<file path="src/rtl/cppf_tx_pkg.sv">
// rtl/cppf_tx_pkg.sv - shared types and constants for the CPPF transmit slot scheduler
package cppf_tx_pkg;

  localparam int WORDS_PER_BX  = 6;
  localparam int BX_PER_ORBIT  = 3564;
  localparam int BX_TRAILER    = 3555;
  localparam int BX_RESERVED_F = 3556;
  localparam int BX_RESERVED_L = 3559;
  localparam int MAX_GAP       = 1;
  localparam int BXN_W         = 12;

  localparam logic [2:0] WORD_SEL_PAD = 3'd7;
  localparam logic [2:0] WORD_LAST    = 3'(WORDS_PER_BX - 1);

  typedef enum logic [1:0] {
    SLOT_PAD     = 2'd0,
    SLOT_PAYLOAD = 2'd1,
    SLOT_TRAILER = 2'd2,
    SLOT_COMMA   = 2'd3
  } slot_t;

  typedef enum logic [1:0] {
    ST_SYNC_WAIT = 2'd0,
    ST_SEND      = 2'd1,
    ST_GAP       = 2'd2
  } state_t;

  // Slot class of a BX, before the payload handshake can demote it to PAD
  function automatic slot_t classify_slot(input logic [BXN_W-1:0] bxn);
    if (bxn == BXN_W'(BX_TRAILER)) begin
      return SLOT_TRAILER;
    end
    if (bxn >= BXN_W'(BX_RESERVED_F) && bxn <= BXN_W'(BX_RESERVED_L)) begin
      return SLOT_COMMA;
    end
    return SLOT_PAYLOAD;
  endfunction

endpackage

</file>
<file path="src/rtl/cppf_bx_counter.sv">
// rtl/cppf_bx_counter.sv - LHC bunch-crossing counter with orbit wrap and bc0 alignment check
module cppf_bx_counter
  import cppf_tx_pkg::*;
(
  input  logic             clk,
  input  logic             rst_n,
  input  logic             advance,
  input  logic             bc0,
  input  logic             check_en,
  output logic [BXN_W-1:0] bxn,
  output logic [BXN_W-1:0] bxn_next,
  output logic             mismatch
);

  logic [BXN_W-1:0] bxn_q;
  logic [BXN_W-1:0] bxn_d;
  logic [BXN_W-1:0] bxn_inc;

  // Next bxn: bc0 always forces zero; a mismatch means the free-running count disagreed
  always_comb begin
    bxn_inc  = (bxn_q == BXN_W'(BX_PER_ORBIT - 1)) ? '0 : bxn_q + 1'b1;
    bxn_d    = bxn_q;
    mismatch = 1'b0;
    if (advance) begin
      if (bc0) begin
        bxn_d    = '0;
        mismatch = check_en && (bxn_inc != '0);
      end else begin
        bxn_d = bxn_inc;
      end
    end
  end

  // bxn register
  always_ff @(posedge clk or negedge rst_n) begin
    if (!rst_n) begin
      bxn_q <= '0;
    end else begin
      bxn_q <= bxn_d;
    end
  end

  assign bxn      = bxn_q;
  assign bxn_next = bxn_d;

endmodule

</file>
<file path="src/rtl/cppf_tx_scheduler.sv">
// rtl/cppf_tx_scheduler.sv - per-BX word sequencer, payload handshake and link error tracking
module cppf_tx_scheduler
  import cppf_tx_pkg::*;
#(
  parameter int ERR_CNT_W = 16
) (
  input  logic                 clk_250,
  input  logic                 rst_n,
  input  logic                 bx_strobe,
  input  logic                 bc0,
  input  logic                 payload_valid,
  output logic                 payload_ready,
  output logic                 word_valid,
  output logic [2:0]           word_sel,
  output logic [1:0]           slot_type,
  output logic                 crc_clear,
  output logic                 crc_insert,
  output logic [11:0]          bxn,
  output logic [2:0]           link_err,
  output logic [ERR_CNT_W-1:0] underflow_cnt,
  input  logic                 err_clear
);

  state_t                 state_q, state_d;
  logic [2:0]             word_idx_q, word_idx_d;
  logic [1:0]             gap_cnt_q, gap_cnt_d;
  slot_t                  slot_q, slot_d;
  logic                   payload_ready_q, payload_ready_d;
  logic                   crc_clear_q, crc_clear_d;
  logic                   crc_insert_q, crc_insert_d;
  logic [2:0]             link_err_q, link_err_d;
  logic [ERR_CNT_W-1:0]   ucnt_q, ucnt_d;

  logic                   accept;
  logic                   set_overrun;
  logic                   set_gap;
  logic                   set_underflow;
  logic                   bc0_mismatch;
  logic [BXN_W-1:0]       bxn_cur;
  logic [BXN_W-1:0]       bxn_next;

  // Until aligned, only a bc0 strobe may start the sequence
  assign accept = bx_strobe && ((state_q != ST_SYNC_WAIT) || bc0);

  cppf_bx_counter u_bx_counter (
    .clk      (clk_250),
    .rst_n    (rst_n),
    .advance  (accept),
    .bc0      (bc0),
    .check_en (state_q != ST_SYNC_WAIT),
    .bxn      (bxn_cur),
    .bxn_next (bxn_next),
    .mismatch (bc0_mismatch)
  );

  // Sequencer: next state, word index, slot class and per-word strobes
  always_comb begin
    state_d         = state_q;
    word_idx_d      = word_idx_q;
    gap_cnt_d       = gap_cnt_q;
    slot_d          = slot_q;
    payload_ready_d = 1'b0;
    crc_clear_d     = 1'b0;
    crc_insert_d    = 1'b0;
    set_overrun     = 1'b0;
    set_gap         = 1'b0;
    set_underflow   = 1'b0;

    if (accept) begin
      state_d     = ST_SEND;
      word_idx_d  = '0;
      gap_cnt_d   = '0;
      crc_clear_d = (bxn_next == '0);
      slot_d      = classify_slot(bxn_next);
      if (slot_d == SLOT_PAYLOAD) begin
        if (payload_valid) begin
          payload_ready_d = 1'b1;
        end else begin
          slot_d        = SLOT_PAD;
          set_underflow = 1'b1;
        end
      end
      set_overrun = (state_q == ST_SEND) && (word_idx_q != WORD_LAST);
    end else begin
      unique case (state_q)
        ST_SEND: begin
          if (word_idx_q == WORD_LAST) begin
            state_d   = ST_GAP;
            gap_cnt_d = 2'd1;
          end else begin
            word_idx_d   = word_idx_q + 3'd1;
            crc_insert_d = (word_idx_q == 3'd0) && (slot_q == SLOT_TRAILER);
          end
        end
        ST_GAP: begin
          set_gap   = (gap_cnt_q >= 2'(MAX_GAP));
          gap_cnt_d = (gap_cnt_q == 2'd3) ? gap_cnt_q : gap_cnt_q + 2'd1;
        end
        default: begin
          state_d = ST_SYNC_WAIT;
        end
      endcase
    end
  end

  // Sticky errors and saturating underflow count; a new event beats err_clear
  always_comb begin
    link_err_d = err_clear ? 3'b000 : link_err_q;
    link_err_d = link_err_d | {bc0_mismatch, set_gap, set_overrun};
    ucnt_d     = err_clear ? '0 : ucnt_q;
    if (set_underflow) begin
      ucnt_d = (ucnt_q == {ERR_CNT_W{1'b1}}) ? ucnt_q : ucnt_q + 1'b1;
    end
  end

  // State and output registers
  always_ff @(posedge clk_250 or negedge rst_n) begin
    if (!rst_n) begin
      state_q         <= ST_SYNC_WAIT;
      word_idx_q      <= '0;
      gap_cnt_q       <= '0;
      slot_q          <= SLOT_PAD;
      payload_ready_q <= 1'b0;
      crc_clear_q     <= 1'b0;
      crc_insert_q    <= 1'b0;
      link_err_q      <= '0;
      ucnt_q          <= '0;
    end else begin
      state_q         <= state_d;
      word_idx_q      <= word_idx_d;
      gap_cnt_q       <= gap_cnt_d;
      slot_q          <= slot_d;
      payload_ready_q <= payload_ready_d;
      crc_clear_q     <= crc_clear_d;
      crc_insert_q    <= crc_insert_d;
      link_err_q      <= link_err_d;
      ucnt_q          <= ucnt_d;
    end
  end

  assign word_valid    = (state_q == ST_SEND);
  assign word_sel      = (state_q == ST_SEND) ? word_idx_q : WORD_SEL_PAD;
  assign slot_type     = (state_q == ST_SEND) ? slot_q : SLOT_PAD;
  assign payload_ready = payload_ready_q;
  assign crc_clear     = crc_clear_q;
  assign crc_insert    = crc_insert_q;
  assign bxn           = bxn_cur;
  assign link_err      = link_err_q;
  assign underflow_cnt = ucnt_q;

endmodule

</file>
<file path="config.mk">
export PLATFORM = ihp-sg13g2
export DESIGN_NAME = cppf_tx_scheduler
export DESIGN_NICKNAME = d
export VERILOG_FILES = /design/src/rtl/cppf_tx_pkg.sv /design/src/rtl/cppf_bx_counter.sv /design/src/rtl/cppf_tx_scheduler.sv
export SDC_FILE = /design/constraint.sdc
export NUM_CORES = 1
export LEC_CHECK = 0
export BUFFER_PORTS_ARGS = -buffer_cell sg13g2_buf_4
export CORE_AREA = 22 22 118 140
export DETAILED_ROUTE_END_ITERATION = 12
export DIE_AREA = 0 0 140 162
export PLACE_DENSITY = 0.64
export SLEW_MARGIN = 25
export SYNTH_ARGS = -nofsm -noshare
export SYNTH_HDL_FRONTEND = slang
export SYNTH_SLANG_ARGS = --single-unit
</file>
<file path="constraint.sdc">
create_clock -name clk_250 -period 1.9 [get_ports clk_250]
set_clock_uncertainty 0.1 [all_clocks]
set_input_delay 0.095 -clock clk_250 [delete_from_list [all_inputs] [get_ports clk_250]]
set_output_delay 0.095 -clock clk_250 [all_outputs]
set_load 0.01 [all_outputs]
</file>
==> out/qor.yml, run 1 <==
finish:
  drive_gt1_share_pct: 22.53
  postLayoutCoreUtil_pct: 54.82
  layout.cells.non_filler: 435
  final_net_count: 438
  nFillCells: 648
  postLayoutCellArea_mm2: 0.006136
  multi_input_comb_area_mm2: 0.002324
  insertedDiodeCount: 0
  area_growth_syn_to_layout_pct: 32.58
  footprint_of_the_flip_flops_and_latches_mm2: 0.002117
clock_tree:
  clockBufferDepth: 2
  insertion_delay_ns: 0.24
  cts_buf_count: 9
  clock_tree_from_tritoncts: "built"
  clock_sinks: 43
  clk_pin_slew_worst_paths_ns: 0.05
  htree_num_levels: 3
  cts.root.buffer_cell: "buf_4"
place:
  placed_cell_area_mm2: 0.005599
  detailedPlacementHpwl_mm: 8.456
  cells_after_dpl: 399
  place_congestion: 0.5203
  io_buffers: 45
sta:
  hold-worst-slack_ns: 0.02792
  setup_viol: 0
  timing_max_transition_violations_final: 0
  slew_at_the_pin_closest_to_its_max_slew_limit_ns: 0.3403
  period_needed_ns: 1.862
  drv_fanout: 0
  max_freq_mhz: 537.1
  finalHoldViolations: 0
  unrepaired_setup_endpoints_after_global_routing: "true"
  max_slew_margin_pct: 86.43
  post-route-period-util_pct: 97.99
synthesis:
  synthTopCellsByArea: "dfrbpq_1 46%, o21ai_1 6.7%, nand2_1 4.4%"
  syn_nets: 313
  yosysWarnings: 1
  synth_most_common_cell: "dfrbpq_1"
  ys_seq_area_share_pct: 45.51
  postSynth.topFlopCell: "dfrbpq_1"
  synth-seq-cells: 43
  synth_largest_type_area_fraction_pct: 45.51
  syn-cell-area_mm2: 0.004629
  synthesis.instances: 307
  synth.largest_area_cell: "dfrbpq_1"
  synth_area_per_cell_um2: 15.08
  synth_commonest_cells: "43 x dfrbpq_1, 34 x o21ai_1, 28 x nand2_1, 22 x inv_1, 21 x nor3_1"
  synth_cell_types: 32
drt:
  antenna_violating_nets_post_route: 0
  route.detailed.drc: 0
  drt_first_iter_violations: 185
  drt_pre_antenna_iters: 4
  detail_route.wl_per_cell_um: 25.35
  detailroute.via_count: 2756
  avgViaCountPerCell: 6.336
  routed_wirelength_mm: 11.03
critical_path:
  r2r_end: "underflow_cnt[14]"
  maximum_fanout_count_along_the_critical_path: 7
  regToRegSetupSlack_ns: 0.04
  setup.worst_path.class: "reg -> reg"
  cp_data_arrival_time_ns: 1.85
  setup.worst_path.start: "u_bx_counter.bxn[0]"
  rr_startpoint: "u_bx_counter.bxn[0]"
  cp_data_required_time_ns: 1.89
  reg2reg_depth: 10
  critical_path.endpoint_type: "flip-flop"
  crit_end: "underflow_cnt[14]"
  cp-start-kind: "flip-flop"
floorplan:
  floorplan.die_area_mm2: 0.02268
  start_util_pct: 41.35
  well_tap_count: 0
  row_count: 31
  floorplan.io_pins: 46
  chipHeight_um: 162
  fp.dieW_um: 140
  placeableCoreArea_mm2: 0.01119
power:
  finalPower_mw: 2.108
  vdd.ir_drop.worst_uv: 3709
  power-per-cell-area_mw_per_mm2: 343.5
  p_leak_nw: 350.0
global_routing:
  grt_antenna_before_repair: 0
  grt_overflow: 0
  grtUsageTotal_pct: 6.750
  via_count_of_the_first_global_routing_pass: 2578
  grt_max_degree: 9
  grt_first_pass_wirelength_mm: 16.92
flow_run:
  max-cap-violations: 0
run_status:
  result_of_the_run: "complete, no violations"
min_path:
  min_path_type: "in -> reg"
-- state kept, by name, indices dropped and copies added (netlist names) --
signal	flops
u_bx_counter.bxn	12
crc_insert	1
word_idx_q	3
state_q	2
gap_cnt_q	2
link_err	3
underflow_cnt	16
slot_q	2
crc_clear	1
payload_ready	1
-- critical path, stage by stage, from the launching register on --
cell	delay, ns
dfrbpq_1	0.22
nand4_1	0.15
or3_1	0.19
o21ai_1	0.14
nand4_1	0.13
buf_4	0.11
nor4_2	0.22
a21oi_2	0.15
buf_8	0.11
and4_1	0.09
a221oi_1	0.12
-- per-layer routing --
metal   wire, µm  part of all wire (%)  track usage, %  vias up
Metal2      6004                    54           18.73     1270
Metal3      4459                    40           9.447      110
Metal5         0                     0               0        -
Metal1         -                     -               -     1376
Metal4       563                   5.1               0        0
-- cells in the final DEF (no fill, tap or decap), drive strengths merged --
| cell type | n |
|---|---|
| buf | 130 |
| dfrbpq | 43 |
| o21ai | 34 |
| nand2 | 28 |
| inv | 27 |
| nor3 | 21 |
| a21oi | 21 |
| nor2 | 19 |
| nand3 | 15 |
| nand2b | 13 |
| and2 | 10 |
| nor4 | 8 |
| or2 | 7 |
| nand4 | 7 |
| a22oi | 6 |
| nor2b | 6 |
| a221oi | 6 |
| dlygate4sd3 | 6 |
| and3 | 6 |
| a21o | 5 |
| and4 | 5 |
| or3 | 4 |
| mux2 | 3 |
| nand3b | 2 |
| xor2 | 2 |
| or4 | 1 |
-- through the flow --
step | TNS (ns) | setup slack (ns)
after detailed placement | 0 | 0.01407
after CTS | 0 | 0.02745
after global placement | 0 | 0.04500
after floorplan | 0 | 0.1010
final | 0 | 0.03810
after global routing | -0.3755 | -0.04655
-- kinds of logic after synthesis --
logic type	Yosys count	share of synthesized area, %
compound gates	72	15.56
xor+xnor	2	0.6272
simple gates	152	31.13
flops	43	45.51
buf+inv	35	5.998
mux	3	1.176
-- power by group --
group,switching [mW],internal (mW)
registers,0.0372,1.30
logic,0.198,0.170
clock network,0.221,0.182
-- worst min path at each step --
stage / from / depth (start not counted) / slack, ns / to
global placement: payload_valid / 2 / 0.17 / payload_ready
floorplan: err_clear / 1 / 0.08 / underflow_cnt[14]
global route: bx_strobe / 4 / 0.03 / gap_cnt_q[1]
finish: bx_strobe / 3 / 0.03 / gap_cnt_q[0]
detailed placement: payload_valid / 2 / 0.16 / payload_ready
CTS: bx_strobe / 3 / 0.02 / gap_cnt_q[0]
-- area by class of cell --
type | count | share of cell area (%)
Clock buffer | 9 | 2.129
Sequential cell | 43 | 34.51
Inverter | 22 | 1.981
Timing Repair Buffer | 127 | 23.06
Multi-Input combinational cell | 229 | 37.88
Clock inverter | 5 | 0.4435
-- repair_timing --
item / 4_1_cts / 5_1_grt
setup buffers: 0 / 16
endpoints found under the setup margin: 1 / 15
hold endpoints to repair: 10 / 0
gates resized for setup: 1 / 28
hold buffers: 6 / 0
pin swaps: 0 / 13
No activity file was read; power rests on OpenSTA's default activity.
==> inputs of run 2 (changes only) <==
Settings changed: CELL_PAD_IN_SITES_DETAIL_PLACEMENT set to 1, CELL_PAD_IN_SITES_GLOBAL_PLACEMENT set to 2, CORE_AREA 22 22 118 140 to 22 22 132 156, DIE_AREA 0 0 140 162 to 0 0 154 178, PLACE_DENSITY 0.64 to 0.74.
==> run 2 against run 1 <==
  * Sequential power barely moved
  * Critical path depth rose by 1
  * Clock power is 1% lower
  * Hold slack improved by 0.058 ns
  * Die area increased by 21%
  * Critical path type unchanged
==> out/qor.yml, run 2 (same netlist as run 1, synthesis figures left out) <==
sta:
  timing_max_transition_violations_final: 0
  slew_at_the_pin_closest_to_its_max_slew_limit_ns: 0.2573
  post-route-period-util_pct: 98.36
  max_freq_mhz: 535.1
  unrepaired_setup_endpoints_after_global_routing: "true"
  max_slew_margin_pct: 89.74
  setup_viol: 0
  finalHoldViolations: 0
  fin_ws_ns: 0.03124
  period_needed_ns: 1.869
  drv_fanout: 0
clock_tree:
  clockBufferDepth: 2
  clk_pin_slew_worst_paths_ns: 0.05
  insertion_delay_ns: 0.23
  cts.root.buffer_cell: "buf_4"
  cts_buf_count: 9
  clock_sinks: 43
  clock_tree_from_tritoncts: "built"
  htree_num_levels: 3
global_routing:
  grt_max_degree: 9
  grtUsagemetal4_pct: 0
  grt_antenna_before_repair: 0
  global_routing_usage_on_metal2_pct: 15.34
  grt_first_pass_wirelength_mm: 18.28
  globalRoutemetal3Util_pct: 9.221
  grt_overflow: 0
  via_count_of_the_first_global_routing_pass: 2753
  most_used_routing_layer_in_global_routing: "Metal2"
  grtUsageTotal_pct: 5.951
power:
  p_leak_nw: 533.9
  finalPower_mw: 2.088
  vdd.ir_drop.worst_uv: 5437
  power-per-cell-area_mw_per_mm2: 355.5
floorplan:
  start_util_pct: 31.83
  chipHeight_um: 178
  row_count: 35
  floorplan.io_pins: 46
  well_tap_count: 0
  fp.dieW_um: 154
  placeableCoreArea_mm2: 0.01454
  floorplan.die_area_mm2: 0.02741
finish:
  insertedDiodeCount: 0
  final_cell_mix: "56 x buf_4, 41 x buf_1, 39 x dfrbpq_1"
  area_growth_syn_to_layout_pct: 26.93
  mostFrequentLayoutCell: "buf_4"
  largest_register_ff_count: 16
  drive_gt1_share_pct: 21.26
  postLayoutCoreUtil_pct: 40.40
  postLayoutCellArea_mm2: 0.005875
  final_net_count: 417
run_status:
  result_of_the_run: "complete, no violations"
critical_path:
  cp-start-kind: "flip-flop"
  critical_path.endpoint_type: "flip-flop"
  cp_data_arrival_time_ns: 1.87
  cp_common_cell: "buf_2"
  r2r_end: "underflow_cnt[6]"
  crit_buf_inv: 3
  worst_path_max_delay_cell: "dfrbpq_1"
  regToRegSetupSlack_ns: 0.03
  setup.worst_path.class: "reg -> reg"
  reg2reg_depth: 11
  cp_data_required_time_ns: 1.90
  largest_incremental_delay_on_the_critical_path_ns: 0.20
  critical-path-top-delay-family: "simple AND/OR/NAND/NOR gates"
  cp_cell_sequence: "nand2_1 -> or2_1 -> o21ai_1 -> nand4_1 -> buf_2 -> nor4_2 -> a21oi_2 -> buf_2 -> nor2_2 -> buf_8 -> a221oi_1"
  maximum_fanout_count_along_the_critical_path: 8
  rr_startpoint: "u_bx_counter.bxn[8]"
place:
  io_buffers: 45
  placed_cell_area_mm2: 0.005509
  post-place-ws_ns: -0.003652
  detailedPlacementHpwl_mm: 9.153
  place_congestion: 0.5266
drt:
  route.detailed.drc: 0
  dr_wl_metal4_um: 35
  routed_wirelength_mm: 11.86
  route.layer.metal2.wl_mm: 6.752
  antenna_violating_nets_post_route: 0
  detailroute.via_count: 2550
  detail_route.wl_per_cell_um: 28.65
  avgViaCountPerCell: 6.159
  metal3_routed_length_mm: 5.073
  drt_first_iter_violations: 110
  drt_pre_antenna_iters: 4
flow_run:
  max-cap-violations: 0
min_path:
  min_path_type: "in -> reg"
  timing.hold.worst_endpoint: "state_q[0]"
  hold-path-cell-count: 3
  hp-start: "bx_strobe"
-- run 2: changes by cell type in the layout (fill, tap and decap cells not counted), sizes merged --
cell,change
buf,-19
dlygate4sd3,-2
-- run 2: per-stage QoR --
stage	TNS, ns	hold slack [ns]	std cells
floorplan	0	0.07548	307
global placement	0	0.1695	390
detailed placement	-0.004568	0.1588	390
CTS	0	0.06310	409
global route	-0.8157	0.06611	414
finish	0	0.08560	414
-- run 2: power by group --
part	total, mW	switching, mW	internal, mW
clock	0.400	0.217	0.182
combinational	0.347	0.193	0.155
sequential	1.34	0.0413	1.30
total	2.09	0.451	1.64
-- run 2: layout make-up --
type,count,area [µm²]
multi-input cells,229,2283
clock buffers,9,130.6
fillers,1057,8667
repair buffers,106,1201
inverters,22,119.8
flip-flops and latches,43,2114
clock inverters,5,27.22
-- run 2: routing by layer --
| layer | vias up | part of all wire (%) |
|---|---|---|
| Metal1 | 1337 | - |
| Metal3 | 16 | 43 |
| Metal5 | - | 0 |
| Metal2 | 1197 | 57 |
| Metal4 | 0 | 0.30 |
-- run 2: worst max-delay path by stage --
stage / end / start / cells after the start
finish: underflow_cnt[6] / u_bx_counter.bxn[8] / 11
global placement: underflow_cnt[12] / u_bx_counter.bxn[8] / 9
CTS: underflow_cnt[4] / u_bx_counter.bxn[1] / 9
detailed placement: underflow_cnt[12] / u_bx_counter.bxn[2] / 10
global route: underflow_cnt[4] / u_bx_counter.bxn[8] / 10
floorplan: underflow_cnt[10] / u_bx_counter.bxn[1] / 10
-- run 2: what timing repair did --
item,CTS,global route
hold buffers,4,0
setup buffers,1,5
pin swaps,2,5
endpoints found under the hold margin,10,0
setup endpoints to repair,9,19
gates resized for setup,1,16
-- run 2: tightest hold or removal path, delay by kind of cell --
family,cells,cell delay [ns]
AO/OA/AOI/OAI,1,0.09
buffers and inverters,2,0.20
